--- config.mk ---
export PLATFORM = asap7
export DESIGN_NAME = br_resolve_pred_flat
export DESIGN_NICKNAME = d
export VERILOG_FILES = /design/src/rtl/br_resolve_pred_pkg.sv /design/src/rtl/br_resolve_pred_if.sv /design/src/rtl/br_resolve_pred_bht.sv /design/src/rtl/br_resolve_pred.sv /design/src/flat_wrapper.sv
export SDC_FILE = /design/constraint.sdc
export NUM_CORES = 1
export LEC_CHECK = 0
export BUFFER_PORTS_ARGS = -buffer_cell BUFx2_ASAP7_75t_R
export CORE_ASPECT_RATIO = 0.8
export CORE_UTILIZATION = 50
export CORNER = BC
export DETAILED_ROUTE_END_ITERATION = 6
export HOLD_SLACK_MARGIN = 10.0
export MAX_ROUTING_LAYER = M5
export PLACE_DENSITY = 0.76
export SLEW_MARGIN = 0
export SYNTH_ARGS = -nofsm -noshare
export SYNTH_HDL_FRONTEND = slang
export SYNTH_SLANG_ARGS = --single-unit
--- constraint.sdc ---
# times in ps, capacitances in fF
create_clock -name clk -period 600 [get_ports clk]
set_input_delay 120 -clock clk [delete_from_list [all_inputs] [get_ports clk]]
set_output_delay 120 -clock clk [all_outputs]
set_load 10 [all_outputs]
--- src/rtl/br_resolve_pred_pkg.sv ---
// Shared constants for the EX-stage branch resolution unit: control-word
// field positions, branch type codes and branch subtype codes.
package br_pkg;

    localparam int CTR_W        = 32;
    localparam int CTR_TYPE_LSB = 0;
    localparam int CTR_TYPE_MSB = 3;
    localparam int CTR_SUB_LSB  = 7;
    localparam int CTR_SUB_MSB  = 11;

    typedef logic [CTR_TYPE_MSB-CTR_TYPE_LSB:0] br_type_t;
    typedef logic [CTR_SUB_MSB-CTR_SUB_LSB:0]   br_sub_t;

    localparam br_type_t BR_TYPE_COND = 4'd1;
    localparam br_type_t BR_TYPE_JUMP = 4'd8;

    localparam br_sub_t BR_SUB_B    = 5'd0;
    localparam br_sub_t BR_SUB_BEQ  = 5'd1;
    localparam br_sub_t BR_SUB_BNE  = 5'd2;
    localparam br_sub_t BR_SUB_BLT  = 5'd3;
    localparam br_sub_t BR_SUB_BGE  = 5'd4;
    localparam br_sub_t BR_SUB_BLTU = 5'd5;
    localparam br_sub_t BR_SUB_BGEU = 5'd6;
    localparam br_sub_t BR_SUB_JIRL = 5'd0;

endpackage

--- src/rtl/br_resolve_pred_if.sv ---
// EX-stage branch bundle plus the IF-stage BHT lookup and redirect/perf outputs.
interface br_resolve_pred_if #(
    parameter int DATA_W = 32,
    parameter int PERF_W = 32
);
    import br_pkg::*;

    logic              ex_valid;
    logic              ex_stall;
    logic [CTR_W-1:0]  ctr;
    logic [DATA_W-1:0] pc;
    logic [DATA_W-1:0] imm;
    logic [DATA_W-1:0] rrj;
    logic [DATA_W-1:0] alu1;
    logic [DATA_W-1:0] alu2;
    logic              pred_taken;
    logic [DATA_W-1:0] pred_pc;
    logic [DATA_W-1:0] if_pc;
    logic              if_pred_taken;
    logic              redirect_valid;
    logic [DATA_W-1:0] redirect_pc;
    logic [PERF_W-1:0] perf_br_cnt;
    logic [PERF_W-1:0] perf_miss_cnt;

    modport master (
        output ex_valid, ex_stall, ctr, pc, imm, rrj, alu1, alu2,
               pred_taken, pred_pc, if_pc,
        input  if_pred_taken, redirect_valid, redirect_pc,
               perf_br_cnt, perf_miss_cnt
    );

    modport slave (
        input  ex_valid, ex_stall, ctr, pc, imm, rrj, alu1, alu2,
               pred_taken, pred_pc, if_pc,
        output if_pred_taken, redirect_valid, redirect_pc,
               perf_br_cnt, perf_miss_cnt
    );

endinterface

--- src/rtl/br_resolve_pred_bht.sv ---
// Branch history table of saturating counters: combinational read port,
// single increment/decrement write port, weakly-not-taken reset value.
module bht_sat #(
    parameter int DEPTH = 64,
    parameter int IDX_W = $clog2(DEPTH),
    parameter int CNT_W = 2
) (
    input  logic             clk,
    input  logic             rst,
    input  logic [IDX_W-1:0] rd_idx,
    output logic             rd_taken,
    input  logic             wr_en,
    input  logic [IDX_W-1:0] wr_idx,
    input  logic             wr_inc
);

    localparam logic [CNT_W-1:0] CNT_MAX  = '1;
    localparam logic [CNT_W-1:0] CNT_INIT = CNT_MAX >> 1;

    logic [CNT_W-1:0] cnt_q [DEPTH];
    logic [CNT_W-1:0] cnt_d [DEPTH];

    always_comb begin
        cnt_d = cnt_q;
        if (wr_en) begin
            if (wr_inc) begin
                if (cnt_q[wr_idx] != CNT_MAX)
                    cnt_d[wr_idx] = cnt_q[wr_idx] + CNT_W'(1);
            end else if (cnt_q[wr_idx] != '0) begin
                cnt_d[wr_idx] = cnt_q[wr_idx] - CNT_W'(1);
            end
        end
    end

    always_ff @(posedge clk) begin
        for (int i = 0; i < DEPTH; i++) begin
            if (rst)
                cnt_q[i] <= CNT_INIT;
            else
                cnt_q[i] <= cnt_d[i];
        end
    end

    // Reads the registered array, so a same-cycle update is not visible yet.
    assign rd_taken = cnt_q[rd_idx][CNT_W-1];

endmodule

--- src/rtl/br_resolve_pred.sv ---
// EX-stage branch resolution: evaluates conditions and targets, compares with
// the fetch prediction, issues a one-cycle registered redirect and trains the BHT.
module br_resolve_pred
    import br_pkg::*;
#(
    parameter int DATA_W    = 32,
    parameter int BHT_DEPTH = 64,
    parameter int CNT_W     = 2,
    parameter int PERF_W    = 32
) (
    input logic              clk,
    input logic              rst,
    br_resolve_pred_if.slave bus
);

    localparam int IDX_W = $clog2(BHT_DEPTH);

    br_type_t          br_type;
    br_sub_t           br_sub;
    logic              is_cond;
    logic              is_jump;
    logic              active;
    logic              resolve;
    logic              taken;
    logic              mispredict;
    logic              bht_wr_en;
    logic [DATA_W-1:0] target;
    logic [DATA_W-1:0] fall_pc;

    logic              redirect_valid_q, redirect_valid_d;
    logic [DATA_W-1:0] redirect_pc_q, redirect_pc_d;
    logic [PERF_W-1:0] perf_br_q, perf_br_d;
    logic [PERF_W-1:0] perf_miss_q, perf_miss_d;

    logic unused_bits;
    assign unused_bits = ^{bus.ctr[CTR_W-1:CTR_SUB_MSB+1], bus.ctr[CTR_SUB_LSB-1:CTR_TYPE_MSB+1],
                           bus.if_pc[DATA_W-1:IDX_W+2], bus.if_pc[1:0]};

    assign br_type = bus.ctr[CTR_TYPE_MSB:CTR_TYPE_LSB];
    assign br_sub  = bus.ctr[CTR_SUB_MSB:CTR_SUB_LSB];
    assign is_cond = (br_type == BR_TYPE_COND);
    assign is_jump = (br_type == BR_TYPE_JUMP);

    // The redirect cycle carries a wrong-path instruction, so it is never active.
    assign active  = bus.ex_valid & ~bus.ex_stall & ~redirect_valid_q;
    assign resolve = active & (is_cond | is_jump);

    always_comb begin
        taken = 1'b0;
        if (is_jump) begin
            taken = 1'b1;
        end else if (is_cond) begin
            case (br_sub)
                BR_SUB_B:    taken = 1'b1;
                BR_SUB_BEQ:  taken = (bus.alu1 == bus.alu2);
                BR_SUB_BNE:  taken = (bus.alu1 != bus.alu2);
                BR_SUB_BLT:  taken = ($signed(bus.alu1) <  $signed(bus.alu2));
                BR_SUB_BGE:  taken = ($signed(bus.alu1) >= $signed(bus.alu2));
                BR_SUB_BLTU: taken = (bus.alu1 <  bus.alu2);
                BR_SUB_BGEU: taken = (bus.alu1 >= bus.alu2);
                default:     taken = 1'b0;
            endcase
        end
    end

    assign target     = (is_jump && br_sub == BR_SUB_JIRL) ? bus.rrj + bus.imm : bus.pc + bus.imm;
    assign fall_pc    = bus.pc + DATA_W'(4);
    assign mispredict = resolve & ((taken != bus.pred_taken) | (taken & (target != bus.pred_pc)));
    assign bht_wr_en  = resolve & is_cond & (br_sub >= BR_SUB_BEQ) & (br_sub <= BR_SUB_BGEU);

    always_comb begin
        redirect_valid_d = mispredict;
        redirect_pc_d    = redirect_pc_q;
        if (mispredict)
            redirect_pc_d = taken ? target : fall_pc;
        perf_br_d   = perf_br_q + PERF_W'(resolve);
        perf_miss_d = perf_miss_q + PERF_W'(mispredict);
    end

    always_ff @(posedge clk) begin
        if (rst) begin
            redirect_valid_q <= 1'b0;
            redirect_pc_q    <= '0;
            perf_br_q        <= '0;
            perf_miss_q      <= '0;
        end else begin
            redirect_valid_q <= redirect_valid_d;
            redirect_pc_q    <= redirect_pc_d;
            perf_br_q        <= perf_br_d;
            perf_miss_q      <= perf_miss_d;
        end
    end

    bht_sat #(
        .DEPTH (BHT_DEPTH),
        .IDX_W (IDX_W),
        .CNT_W (CNT_W)
    ) u_bht (
        .clk      (clk),
        .rst      (rst),
        .rd_idx   (bus.if_pc[IDX_W+1:2]),
        .rd_taken (bus.if_pred_taken),
        .wr_en    (bht_wr_en),
        .wr_idx   (bus.pc[IDX_W+1:2]),
        .wr_inc   (taken)
    );

    assign bus.redirect_valid = redirect_valid_q;
    assign bus.redirect_pc    = redirect_pc_q;
    assign bus.perf_br_cnt    = perf_br_q;
    assign bus.perf_miss_cnt  = perf_miss_q;

endmodule

--- src/flat_wrapper.sv ---
// flat-port wrapper written by rule: the top's interface ports become plain ports
module br_resolve_pred_flat import br_pkg::*;
#(
    parameter int DATA_W    = 32,
    parameter int BHT_DEPTH = 64,
    parameter int CNT_W     = 2,
    parameter int PERF_W    = 32
)
  (clk, rst, bus_ex_valid, bus_ex_stall, bus_ctr, bus_pc, bus_imm, bus_rrj, bus_alu1, bus_alu2, bus_pred_taken, bus_pred_pc, bus_if_pc, bus_if_pred_taken, bus_redirect_valid, bus_redirect_pc, bus_perf_br_cnt, bus_perf_miss_cnt);
  br_resolve_pred_if #(.DATA_W(DATA_W), .PERF_W(PERF_W)) bus_i ();
  input logic clk;
  input logic rst;
  input wire logic [$bits(bus_i.ex_valid)-1:0] bus_ex_valid;
  input wire logic [$bits(bus_i.ex_stall)-1:0] bus_ex_stall;
  input wire logic [$bits(bus_i.ctr)-1:0] bus_ctr;
  input wire logic [$bits(bus_i.pc)-1:0] bus_pc;
  input wire logic [$bits(bus_i.imm)-1:0] bus_imm;
  input wire logic [$bits(bus_i.rrj)-1:0] bus_rrj;
  input wire logic [$bits(bus_i.alu1)-1:0] bus_alu1;
  input wire logic [$bits(bus_i.alu2)-1:0] bus_alu2;
  input wire logic [$bits(bus_i.pred_taken)-1:0] bus_pred_taken;
  input wire logic [$bits(bus_i.pred_pc)-1:0] bus_pred_pc;
  input wire logic [$bits(bus_i.if_pc)-1:0] bus_if_pc;
  output wire logic [$bits(bus_i.if_pred_taken)-1:0] bus_if_pred_taken;
  output wire logic [$bits(bus_i.redirect_valid)-1:0] bus_redirect_valid;
  output wire logic [$bits(bus_i.redirect_pc)-1:0] bus_redirect_pc;
  output wire logic [$bits(bus_i.perf_br_cnt)-1:0] bus_perf_br_cnt;
  output wire logic [$bits(bus_i.perf_miss_cnt)-1:0] bus_perf_miss_cnt;
  assign bus_i.ex_valid = bus_ex_valid;
  assign bus_i.ex_stall = bus_ex_stall;
  assign bus_i.ctr = bus_ctr;
  assign bus_i.pc = bus_pc;
  assign bus_i.imm = bus_imm;
  assign bus_i.rrj = bus_rrj;
  assign bus_i.alu1 = bus_alu1;
  assign bus_i.alu2 = bus_alu2;
  assign bus_i.pred_taken = bus_pred_taken;
  assign bus_i.pred_pc = bus_pred_pc;
  assign bus_i.if_pc = bus_if_pc;
  assign bus_if_pred_taken = bus_i.if_pred_taken;
  assign bus_redirect_valid = bus_i.redirect_valid;
  assign bus_redirect_pc = bus_i.redirect_pc;
  assign bus_perf_br_cnt = bus_i.perf_br_cnt;
  assign bus_perf_miss_cnt = bus_i.perf_miss_cnt;
  br_resolve_pred #(.DATA_W(DATA_W), .BHT_DEPTH(BHT_DEPTH), .CNT_W(CNT_W), .PERF_W(PERF_W)) u_core (.clk(clk), .rst(rst), .bus(bus_i));
endmodule
Word level (Yosys, flattened, before mapping)
Index checks and enable logic that the tools add are counted.
- magnitude comparators: 9
- mux-type cells: 18
- reduce and logical (&&, ||, !) cells: 6
- add/sub/neg operators: 7
- eq/ne operators: 14
- bitwise operators: 14
- operators with widths (kind ; number):
    $mux W128 ; 3
    $bwmux W128 ; 2
    $add A32 B1 Y32 ; 2
    $add A32 B32 Y32 ; 2
    $ge A32 B32 Y1 ; 2
    $lt A32 B32 Y1 ; 2
    $mux W32 ; 2
    $ne A32 B32 Y1 ; 2
    $add A32 B3 Y32 const B ; 1
    $eq A32 B32 Y1 ; 1
    $bmux W2 S6 ; 2
    $eq A5 B3 Y1 const B ; 3
    $ge A7 B7 Y1 const B ; 2
    $not A6 Y7 ; 2
    $demux W2 S6 ; 1
    $eq A5 B2 Y1 const B ; 2
    $mux W2 ; 5
    $and A1 B1 Y1 ; 8
    $lt A7 B1 Y1 const B ; 1
    $pmux W1 S7 ; 1
    $eq A5 B1 Y1 const B ; 1
    $ge A5 B1 Y1 const B ; 1
    $le A5 B3 Y1 const B ; 1
    $logic_not A5 Y1 ; 1
    other kinds (12) ; 18
- logic and storage cells: 136
- output and inout port bits: 98
- bits in registers: 225
- bits of input ports: 261

Depth between registers and ports, before layout
Gate-level depths: netlist (run 1).
- depth after elaboration: 8
- gate-level depth with buffers: 20
- depth with buffers taken out: 17

Hierarchy
From an unflattened synthesis (run 1), not the netlist that was laid out.
- cells, all modules: 2775
- area total of the unflattened synthesis: 316.590 sq um
- by module, submodules not included (module ; area an instance (sq um) ; cells each ; times used ; sequential area each (sq um)):
    br_resolve_pred ; 189.044 ; 1679 ; 1 ; 28.285
    bht_sat ; 127.546 ; 1096 ; 1 ; 37.325

Least setup slack after synthesis (run 1)
Ideal clock, no wire load.
- path type: input to register
- start point: input port bus_ctr[7]
- end point: register u_core.perf_miss_q[2], in the netlist u_core.bus.perf_miss_cnt[2]
- required time: 589.9 ps
- library setup time: 10.1 ps
- path slack: 3.0 ps
- buffers on the path: 3
- arrival time: 586.9 ps
- stages: 19
- cells stage by stage: BUFx3 -> OR5x1 -> BUFx3 -> OR5x1 -> OA21x2 -> FAx1 -> XNOR2x2 -> XNOR2x2 -> XNOR2x2 -> OR4x1 -> OR5x1 -> AOI21x1 -> AND5x1 -> AND5x1 -> AND5x2 -> AO31x2 -> BUFx4f -> OAI21x1 -> OA211x2
- longest elaborated chain between the ends: 8
- elaborated cells between the ends (all ways): 18
- those cells by class: add/sub: 1; eq/ne: 8; mux: 4; bitwise: 3; reduce/logical: 2
- ends and longest elaborated chain (what ; RTL line ; source):
    start, declared ; flat_wrapper.sv:15 ; input wire logic [$bits(bus_i.ctr)-1:0] bus_ctr;
    $eq A5 B3 Y1, or another cell as far along ; br_resolve_pred.sv:53 ; case (br_sub)
    $pmux W1 S7 / $logic_and A1 B1 Y1 (equally long branches) ; br_resolve_pred.sv:53, br_resolve_pred.sv:66 ;
    $mux W1 / $mux W32 (equally long branches) ; br_resolve_pred.sv:52, br_resolve_pred.sv:66 ;
    $mux W1 / $ne A32 B32 Y1 (equally long branches) ; br_resolve_pred.sv:50, br_resolve_pred.sv:68 ;
    $ne A1 B1 Y1 / $and A1 B1 Y1 (equally long branches) ; br_resolve_pred.sv:68 ; assign mispredict = resolve & ((taken != bus.pred_taken) | (taken & (target != bus.pred_pc)));
    $or A1 B1 Y1 (*) ; br_resolve_pred.sv:68 ;
    $and A1 B1 Y1 (*) ; br_resolve_pred.sv:68 ;
    $add A32 B1 Y32 (*) ; br_resolve_pred.sv:77 ; perf_miss_d = perf_miss_q + PERF_W'(mispredict);
    end signal, assigned ; br_resolve_pred.sv:90 ; perf_miss_q <= perf_miss_d;
    end, declared ; br_resolve_pred.sv:33 ; logic [PERF_W-1:0] perf_miss_q, perf_miss_d;
Every way passes the cells marked *; elsewhere a longest branch is shown, timed or not.
A chain may end at the register's enable or synchronous reset.

Worst setup path after layout (run 1)
- start point: input port bus_ctr[10]
- end point: register u_core.perf_miss_q[28], in the netlist u_core.bus.perf_miss_cnt[28]
The elaborated chain is that of the path after synthesis.

==> results of run 1 <==
[flip-flops by register name, summed over array words and instances, names as in the netlist]
| register | flops |
|---|---|
| u_core.u_bht.cnt_q | 128 |
| u_core.bus.perf_br_cnt | 32 |
| u_core.bus.perf_miss_cnt | 32 |
| u_core.bus.redirect_valid | 1 |
| u_core.bus.redirect_pc | 32 |
[stage by stage]
step                      hold slack (ps)  util [%]  instances
after floorplan                     44.39         -       2581
after global placement              45.64     55.72       3069
after detailed placement            45.47     55.72       3069
after CTS                           45.88     56.70       3092
after global routing                47.46     56.70       3092
final                               45.50     56.70       3092
[path summary, 6_finish.rpt]
path         cells past startpoint                           end  slack (ps)
max                             19  u_core.bus.perf_miss_cnt[28]          59
min                              2        u_core.u_bht.cnt_q[71]          46
max reg2reg                     14    u_core.bus.perf_br_cnt[31]         107
min reg2reg                      2        u_core.u_bht.cnt_q[71]          46
[power breakdown]
| group | switching (W) | internal (W) | total, W |
|---|---|---|---|
| registers | 0.00000136 | 0.000567 | 0.000568 |
| clock network | 0.000209 | 0.000260 | 0.000469 |
| logic | 0.000267 | 0.000238 | 0.000504 |
| total | 0.000477 | 0.00106 | 0.00154 |
[cells by family (layout without fill, tap and decap cells)]
kind of cell,Yosys count,after routing,share of synthesized area [%]
adders and majority gates,35,35,1.569
xor gates and xnor gates,140,140,7.563
DFF,225,225,22.07
and+or+nand+nor,981,981,30.92
AOI/OAI and AO/OA,747,747,29.28
buffers and inverters,453,763,8.602
[cells in the final DEF, fill, tap and decap left out, types with 3 or more instances in the layout]
| cell | instances |
|---|---|
| BUFx2 | 310 |
| INVx1 | 275 |
| NAND2x1 | 240 |
| DFFHQNx1 | 225 |
| AO21x1 | 185 |
| OR3x1 | 166 |
| OAI21x1 | 149 |
| BUFx3 | 128 |
| OA211x2 | 122 |
| AND3x1 | 112 |
| XNOR2x2 | 111 |
| OA21x2 | 104 |
| AND2x2 | 96 |
| OR5x1 | 83 |
| OR2x2 | 76 |
| NOR2x1 | 60 |
| OR4x1 | 58 |
| AOI21x1 | 55 |
| AND4x1 | 48 |
| MAJx2 | 34 |
| BUFx6f | 28 |
| OAI22x1 | 27 |
| XOR2x2 | 27 |
| AND5x1 | 21 |
| AO31x2 | 18 |
| AO221x1 | 15 |
| OA22x2 | 15 |
| AO22x1 | 12 |
| BUFx16f | 12 |
| AOI211x1 | 10 |
| OA31x2 | 9 |
| NAND3x1 | 9 |
| NOR3x1 | 8 |
| AO32x1 | 8 |
| OA222x2 | 5 |
| AO211x2 | 5 |
| AOI221x1 | 4 |
| BUFx8 | 3 |
[worst max-delay path, cell delays in order]
cell and delay (ps):
BUFx2 12, OR5x1 39, BUFx3 29, BUFx6f 26, OR5x1 37, OAI21x1 12
XOR2x2 38, AND4x1 32, AND3x1 25, AOI221x1 20, NAND3x1 25, AO21x1 20
AND5x1 30, AND5x2 34, BUFx6f 16, AO31x2 25, BUFx3 21, OAI21x1 8
NAND2x1 11
[per-layer routing]
layer,part of all wire (%),vias to the layer above,global-route usage [%],wire [µm]
M1,-,9802,-,-
M2,36,13963,33.13,2927
M3,43,2297,24.60,3537
M4,18,234,6.221,1468
M5,3.4,0,2.934,278
M6,0,0,-,0
M7,0,-,-,0
[final cells by class]
cell class	count	area (µm²)
Clock inverter	2	0.1895
Inverter	276	12.09
Clock buffer	21	5.540
Tap cell	201	5.861
Multi-Input combinational cell	1903	206.3
Fill cell	3042	254.6
Sequential cell	225	65.61
Timing Repair Buffer	464	37.73
==> run summary, run 1 <==
status - complete, no violations
Reg2Reg Launch Point - u_core.bus.redirect_valid
CTS Buf Count - 14
Synth Warn # - 1
largest net degree at the start of global routing - 114
WL final - 8211 µm
most frequent cells after synthesis - INVx1, NAND2x1, DFFHQNx1
Post-DRT Antenna Nets - 0
clk slew on worst S/H paths - 15 ps
Clock Skew - 8.215 ps
Most used DFF post-synth - DFFHQNx1
Startpoint Class - input pin
Cell Rows - 80
PwrDens - 4626 mW/mm²
worst setup path category - in -> reg
Hold Violations, Final - 0
DRC viols - 0
Overall Power - 0.001542 W
synthesis-to-layout area growth - 12.11%
Leakage - 226.1 nW
worst vdd ir - 3.939 mV
First-pass DRT Iterations - 4
gpl congestion - 0.6871
vias in the first global route - 23345
Worst Tran Pin Value - 288.8 ps
clock root cell - BUFx8
total of max-cap violations - 0
Crit Path Max Fanout - 23
Mean Syn Cell Area - 0.1152 µm²
period utilisation layout - 90.17%
I/O Buffers - 309
top cell type's share of synthesized area - 22.07%
I/O pins - 359
Syn Inst Count - 2581
Arrival @ worst endpoint - 592 ps
Slew Limit Fails - 0
Placeable Area - 587.9 µm²
required time of the critical path - 651 ps
HPWL after detailed placement - 6449 µm
Hold Path Class - reg -> reg
final-report setup violation count - 0
grt ovf - 0
ranking of synthesized cells by area - DFFHQNx1, NAND2x1, XNOR2x2
Synth async-reset ratio - 0%
first-pass GRT wire length - 12400 µm
via count - 26296
register bit total from synthesis - 225
Yosys top cell by area - DFFHQNx1
initial drt markers - 720
Crit. End Element - flip-flop
pre-CTS setup slack - -1.048 ps
clk buf depth - 3
Netlist cell types - 46
slack of the critical path - 58.98 ps
# resized after CTS - 0
post-route cell area - 333.3 µm²
Routed WL per cell - 2.656 µm
CTS Hold Buffers Added - 0
Die W - 29.26 µm
layout cell share with drive strength beyond 1 - 38.64%
clk sinks - 225
antenna cells - 0
worst rel slew slack - 9.754%
Post-Syn Nets - 2843
Post-Syn Area - 297.3 µm²
HP Start - u_core.u_bht.cnt_q[71]
highest clock rate - 1848 MHz
fin crit period - 541.0 ps
Starting Density - 50.57%
die area - 696.7 µm²
worst setup path start - bus_ctr[10]
GRT Total Usage - 17.72%
setup TNS - 0 ps
top-count cell post-synth - INVx1
register area share after synthesis - 22.07%
unrepaired setup endpoints after global routing - false
Worst-Skew Late Latency - 65 ps
setup bufs post-CTS - 0
TritonCTS clock tree - built
final net count - 3146
placed instance area - 327.6 µm²
CTS H-Tree Depth - 1
vias per inst - 8.505
die height - 23.81 µm
(Power assumes the default switching activity.)
==> run 2, diff against run 1 <==
--- a/constraint.sdc
+++ b/constraint.sdc
@@ -4,2 +4,2 @@
 set_output_delay 120 -clock clk [all_outputs]
-set_load 10 [all_outputs]
+set_load 5 [all_outputs]
==> run summary, run 2 (synthesized netlist as in run 1, its figures left out) <==
largest net degree at the start of global routing - 114 (unchanged)
fin crit period - 544.9 ps (+3.889 ps)
# resized after CTS - 0 (unchanged)
Crit. End Element - flip-flop
Clock Skew - 7.482 ps (-0.7336 ps)
pre-CTS setup slack - -1.022 ps (+0.02665 ps)
required time of the critical path - 650 ps (about the same)
most frequent cells in the layout - BUFx2, INVx1, NAND2x1, DFFHQNx1, AO21x1
Cell Rows - 80 (unchanged)
CTS Buf Count - 14 (unchanged)
Starting Density - 50.57% (unchanged)
HPWL after detailed placement - 6408 µm (-0.63%)
vias per inst - 8.435 (-0.82%)
grt ovf - 0 (unchanged)
CTS Hold Buffers Added - 0 (unchanged)
Crit Path Max Fanout - 23 (unchanged)
die height - 23.81 µm (unchanged)
WL final - 8123 µm (-1.1%)
final net count - 3145 (-0.032%)
Hold Path Class - reg -> reg
First-pass DRT Iterations - 4 (unchanged)
Finished Layout Cells - 3090 (-0.065%)
I/O Buffers - 309 (unchanged)
Fillers - 3008 (-1.1%)
Routed WL per cell - 2.629 µm (-1.0%)
die area - 696.7 µm² (unchanged)
M4 WL post-DR - 1408 µm (-4.1%)
GRT Total Usage - 17.60% (-0.12 points)
worst setup path category - in -> reg
first-pass GRT wire length - 12310 µm (-0.71%)
Worst-Skew Late Latency - 65 ps (about the same)
slack of the critical path - 55.09 ps (-3.889 ps)
clk buf depth - 3 (unchanged)
Hold Violations, Final - 0 (unchanged)
Startpoint Class - input pin
Post-DRT Antenna Nets - 0 (unchanged)
highest clock rate - 1835 MHz (-0.71%)
M2 wire length - 2970 µm (+1.5%)
PwrDens - 4603 mW/mm² (-0.51%)
I/O pins - 359 (unchanged)
Leakage - 226.1 nW (about the same)
most flop-heavy register - u_core.u_bht.cnt_q
Die W - 29.26 µm (unchanged)
layout cell share with drive strength beyond 1 - 38.59% (-0.042 points)
TritonCTS clock tree - built
period utilisation layout - 90.82% (+0.65 points)
Placeable Area - 587.9 µm² (unchanged)
unrepaired setup endpoints after global routing - false
most common cell after layout, fill and taps aside - BUFx2
setup TNS - 0 ps (unchanged)
status - complete, no violations
clk sinks - 225 (unchanged)
final-report setup violation count - 0 (unchanged)
Placed Cells - 3068 (-0.033%)
DRC viols - 0 (unchanged)
Slew Limit Fails - 0 (unchanged)
fin util - 56.68% (about the same)
M3 WL - 3504 µm (-0.93%)
CTS H-Tree Depth - 1 (unchanged)
via count - 26063 (-0.89%)
clock root cell - BUFx8
setup bufs post-CTS - 0 (unchanged)
worst rel slew slack - 13.96% (+4.2 points)
worst vdd ir - 4.017 mV (+2.0%)
clk slew on worst S/H paths - 13 ps (-2 ps)
Worst Tran Pin Value - 275.3 ps (-13.45 ps)
synthesis-to-layout area growth - 12.08% (about the same)
total of max-cap violations - 0 (unchanged)
antenna cells - 0 (unchanged)
Arrival @ worst endpoint - 595 ps (+3 ps)
vias in the first global route - 23120 (-0.96%)
max reg flops - 128 (unchanged)
gpl congestion - 0.6873 (about the same)
initial drt markers - 807 (+12%)
run 2: cell types whose count changed in the layout (fill, tap and decap cells not counted):
| cell | previous run | this run |
|---|---|---|
| BUFx2 | 310 | 308 |
| BUFx3 | 128 | 126 |
| BUFx6f | 28 | 29 |
| INVx3 | 1 | 2 |
run 2: where the power goes:
| part | internal [W] | switching [W] |
|---|---|---|
| clock network | 0.000256 | 0.000210 |
| logic | 0.000237 | 0.000262 |
| registers | 0.000567 | 0.00000136 |
| total | 0.00106 | 0.000473 |
run 2: final cells by class:
type	instances	area, µm²	area share (%)
Sequential cell	225	65.61	19.69
Clock buffer	19	5.395	1.619
Tap cell	201	5.861	1.759
Clock inverter	3	0.2624	0.07876
Inverter	276	12.09	3.628
Multi-Input combinational cell	1903	206.3	61.91
Timing Repair Buffer	463	37.70	11.32
run 2: critical path, stage by stage:
cell	delay [ps]
BUFx2	12
OR5x1	38
BUFx3	27
BUFx6f	27
OR5x1	37
OAI21x1	9
XOR2x2	33
AND4x2	35
AND3x1	26
AO221x2	32
OR2x2	20
AND3x1	17
AND5x1	31
AND5x2	34
BUFx6f	15
AO31x2	26
BUFx3	21
OAI21x1	8
NAND2x1	11
run 2: stage by stage:
step / total power [W] / hold WS (ps) / cell area, µm²
3_5_place_dp: 0.001081 / 45.55 / 327.5
5_1_grt: 0.001564 / 47.52 / 333.2
3_3_place_gp: 0.001076 / 45.70 / 327.5
6_report: 0.001534 / 45.88 / 333.2
2_1_floorplan: 0.0009628 / 44.39 / 297.3
4_1_cts: 0.001529 / 45.94 / 333.2
run 2: worst paths after layout:
check	from	cells after the start	slack [ps]	endpoint
setup / recovery	bus_ctr[10]	19	55	u_core.bus.perf_miss_cnt[16]
hold / removal	u_core.u_bht.cnt_q[87]	2	46	u_core.u_bht.cnt_q[87]
setup reg to reg	u_core.bus.redirect_valid	14	112	u_core.bus.perf_br_cnt[31]
hold reg to reg	u_core.u_bht.cnt_q[87]	2	46	u_core.u_bht.cnt_q[87]
run 2: layer usage:
metal | GRT usage [%] | share of wire, %
M4 | 5.600 | 17
M6 | - | 0
M7 | - | 0
M3 | 24.66 | 43
M2 | 33.42 | 37
M5 | 2.611 | 2.9
==> run 3, diff against run 2 <==
Settings changed: REMOVE_ABC_BUFFERS from default to 1.
==> run summary, run 3 (synthesized netlist as in run 1, its figures left out) <==
clk sinks - 225 (unchanged)
reg2reg end - u_core.bus.perf_br_cnt[31]
HPWL after detailed placement - 6350 µm (-0.90%)
via count - 26119 (+0.21%)
Worst Reg-to-Reg Cells - 15 (+1)
worst rel slew slack - 11.55% (-2.4 points)
end of the worst hold path - u_core.u_bht.cnt_q[39]
CTS H-Tree Depth - 1 (unchanged)
final-report setup violation count - 0 (unchanged)
Cell Rows - 80 (unchanged)
worst setup path category - in -> reg
Hold Crit Depth - 2 (unchanged)
highest clock rate - 1759 MHz (-4.1%)
period utilisation layout - 94.73% (+3.9 points)
Sequential Area - 65.61 µm² (unchanged)
most frequent cells in the layout - BUFx2, INVx1, NAND2x1, DFFHQNx1
setup TNS - 0 ps (unchanged)
vias per inst - 8.292 (-1.7%)
gpl congestion - 0.7336 (+6.7%)
worst vdd ir - 3.468 mV (-14%)
layout cell share with drive strength beyond 1 - 39.84% (+1.2 points)
TritonCTS clock tree - built
CP max stage cell - OR5x1
Combinational Power Share - 33.0% (+0.4 points)
CP cell instances - BUFx2, OR5x1, BUFx3, OR5x1, OAI21x1, XOR2x2, AND3x1, AO21x1, AO221x2, OR2x2, AND3x1, AND5x1, AND5x2, AO31x2, BUFx3, BUFx6f, NOR2x1, AOI211x1
Crit Path Max Fanout - 59 (+160%)
Reg2Reg Launch Point - u_core.bus.redirect_valid
die height - 23.81 µm (unchanged)
Fillers - 2989 (-0.63%)
Post-DRT Antenna Nets - 0 (unchanged)
clk buf depth - 3 (unchanged)
Flop pwr share - 36.4% (-0.6 points)
combined area of the multi-input logic cells - 206.3 µm² (unchanged)
clock root cell - BUFx8
Worst Tran Pin Value - 283.0 ps (+7.701 ps)
Slew Limit Fails - 0 (unchanged)
Hold Violations, Final - 0 (unchanged)
# resized after CTS - 0 (unchanged)
GRT Total Usage - 17.77% (+0.17 points)
fin crit period - 568.4 ps (+23.49 ps)
Net Sw Frac - 31.41% (+0.57 points)
Die W - 29.26 µm (unchanged)
Clk pwr share - 30.6% (+0.2 points)
post-route cell area - 338.4 µm² (+1.6%)
grt ovf - 0 (unchanged)
placed instance area - 332.4 µm² (+1.5%)
status - complete, no violations
max reg flops - 128 (unchanged)
Startpoint Class - input pin
CTS Hold Buffers Added - 0 (unchanged)
Crit path max-delay family - simple AND/OR/NAND/NOR gates
final net count - 3203 (+1.8%)
Placeable Area - 587.9 µm² (unchanged)
initial drt markers - 664 (-18%)
Sw Pwr - 0.0004910 W (+3.8%)
total of max-cap violations - 0 (unchanged)
first-pass GRT wire length - 12500 µm (+1.6%)
unrepaired setup endpoints after global routing - false
most flop-heavy register - u_core.u_bht.cnt_q
clk slew on worst S/H paths - 14 ps (+2 ps)
setup bufs post-CTS - 0 (unchanged)
worst setup path start - bus_ctr[10]
Worst-Skew Late Latency - 67 ps (+2 ps)
WL final - 8196 µm (+0.90%)
Pint - 0.001072 W (+1.1%)
First-pass DRT Iterations - 6 (+2)
required time of the critical path - 651 ps (about the same)
Crit. End Element - flip-flop
largest net degree at the start of global routing - 104 (-8.8%)
most common cell after layout, fill and taps aside - BUFx2
Leakage - 230.8 nW (+2.1%)
CTS Buf Count - 15 (+1)
Arrival @ worst endpoint - 619 ps (+25 ps)
critical path buffer and inverter count - 4 (-1)
Routed WL per cell - 2.602 µm (-1.0%)
PwrDens - 4618 mW/mm² (+0.34%)
I/O Buffers - 309 (unchanged)
R2R setup slack - 123 ps (+11 ps)
Hold Path Class - reg -> reg
Critical Path Max Stage Delay - 44 ps (+6 ps)
I/O pins - 359 (unchanged)
HP Start - u_core.u_bht.cnt_q[39]
vias in the first global route - 23785 (+2.9%)
die area - 696.7 µm² (unchanged)
Clock Skew - 7.700 ps (+0.2184 ps)
antenna cells - 0 (unchanged)
synthesis-to-layout area growth - 13.84%
Starting Density - 50.57% (unchanged)
DRC viols - 0 (unchanged)
-- run 3: changes by cell type in the layout (fill, tap and decap cells not counted), moves of 2 or more --
cell	change
BUFx2	+3
BUFx3	+59
BUFx6f	-2
INVx3	-2
INVx8	+2
-- run 3: worst max path at each step --
| stage | slack, ps | endpoint | cells past startpoint |
|---|---|---|---|
| floorplan | -255 | u_core.bus.perf_miss_cnt[0] | 16 |
| global placement | -24 | u_core.bus.redirect_pc[9] | 17 |
| detailed placement | -29 | u_core.bus.perf_miss_cnt[26] | 19 |
| CTS | 39 | u_core.bus.perf_miss_cnt[6] | 19 |
| global route | 20 | u_core.bus.perf_miss_cnt[6] | 19 |
| finish | 32 | u_core.bus.perf_miss_cnt[6] | 18 |
-- run 3: metal layers --
| metal | track usage, % | wire [µm] | up-vias |
|---|---|---|---|
| M6 | - | 0 | 0 |
| M4 | 4.803 | 1260 | 231 |
| M5 | 3.281 | 306 | 0 |
| M3 | 25.57 | 3628 | 2122 |
| M2 | 33.17 | 3000 | 13851 |
| M1 | - | - | 9915 |
| M7 | - | 0 | - |
-- run 3: final cells by class --
cell class | count | share of cell area [%]
tap | 201 | 1.732
multi-input combinational | 1903 | 60.95
sequential | 225 | 19.39
inverter | 276 | 3.571
clock buffer | 22 | 1.598
clock inverter | 3 | 0.1809
timing repair buffer | 520 | 12.58
-- run 3: power groups by stage --
stage	clock network (W)	logic, W	registers (W)
after floorplan	0	0.000338	0.000587
after global placement	0	0.000503	0.000588
after detailed placement	0	0.000509	0.000588
after CTS	0.000479	0.000510	0.000569
after global routing	0.000493	0.000531	0.000568
final	0.000479	0.000516	0.000568
-- run 3: through the flow --
step	total power, W	worst slack (ps)	std cells	utilization (%)	hold WS (ps)
after floorplan	0.0009257	-254.6	2404	-	44.01
after global placement	0.001091	-23.81	3125	56.55	45.32
after detailed placement	0.001096	-28.88	3125	56.55	45.56
after CTS	0.001558	39.35	3150	57.57	45.97
after global routing	0.001593	20.38	3150	57.57	47.51
final	0.001563	31.60	3150	57.57	45.77
-- run 3: worst min-delay path, stage by stage, from the launching register on --
cell      delay (ps)
DFFHQNx1          39
OAI21x1            7
AND3x1            12
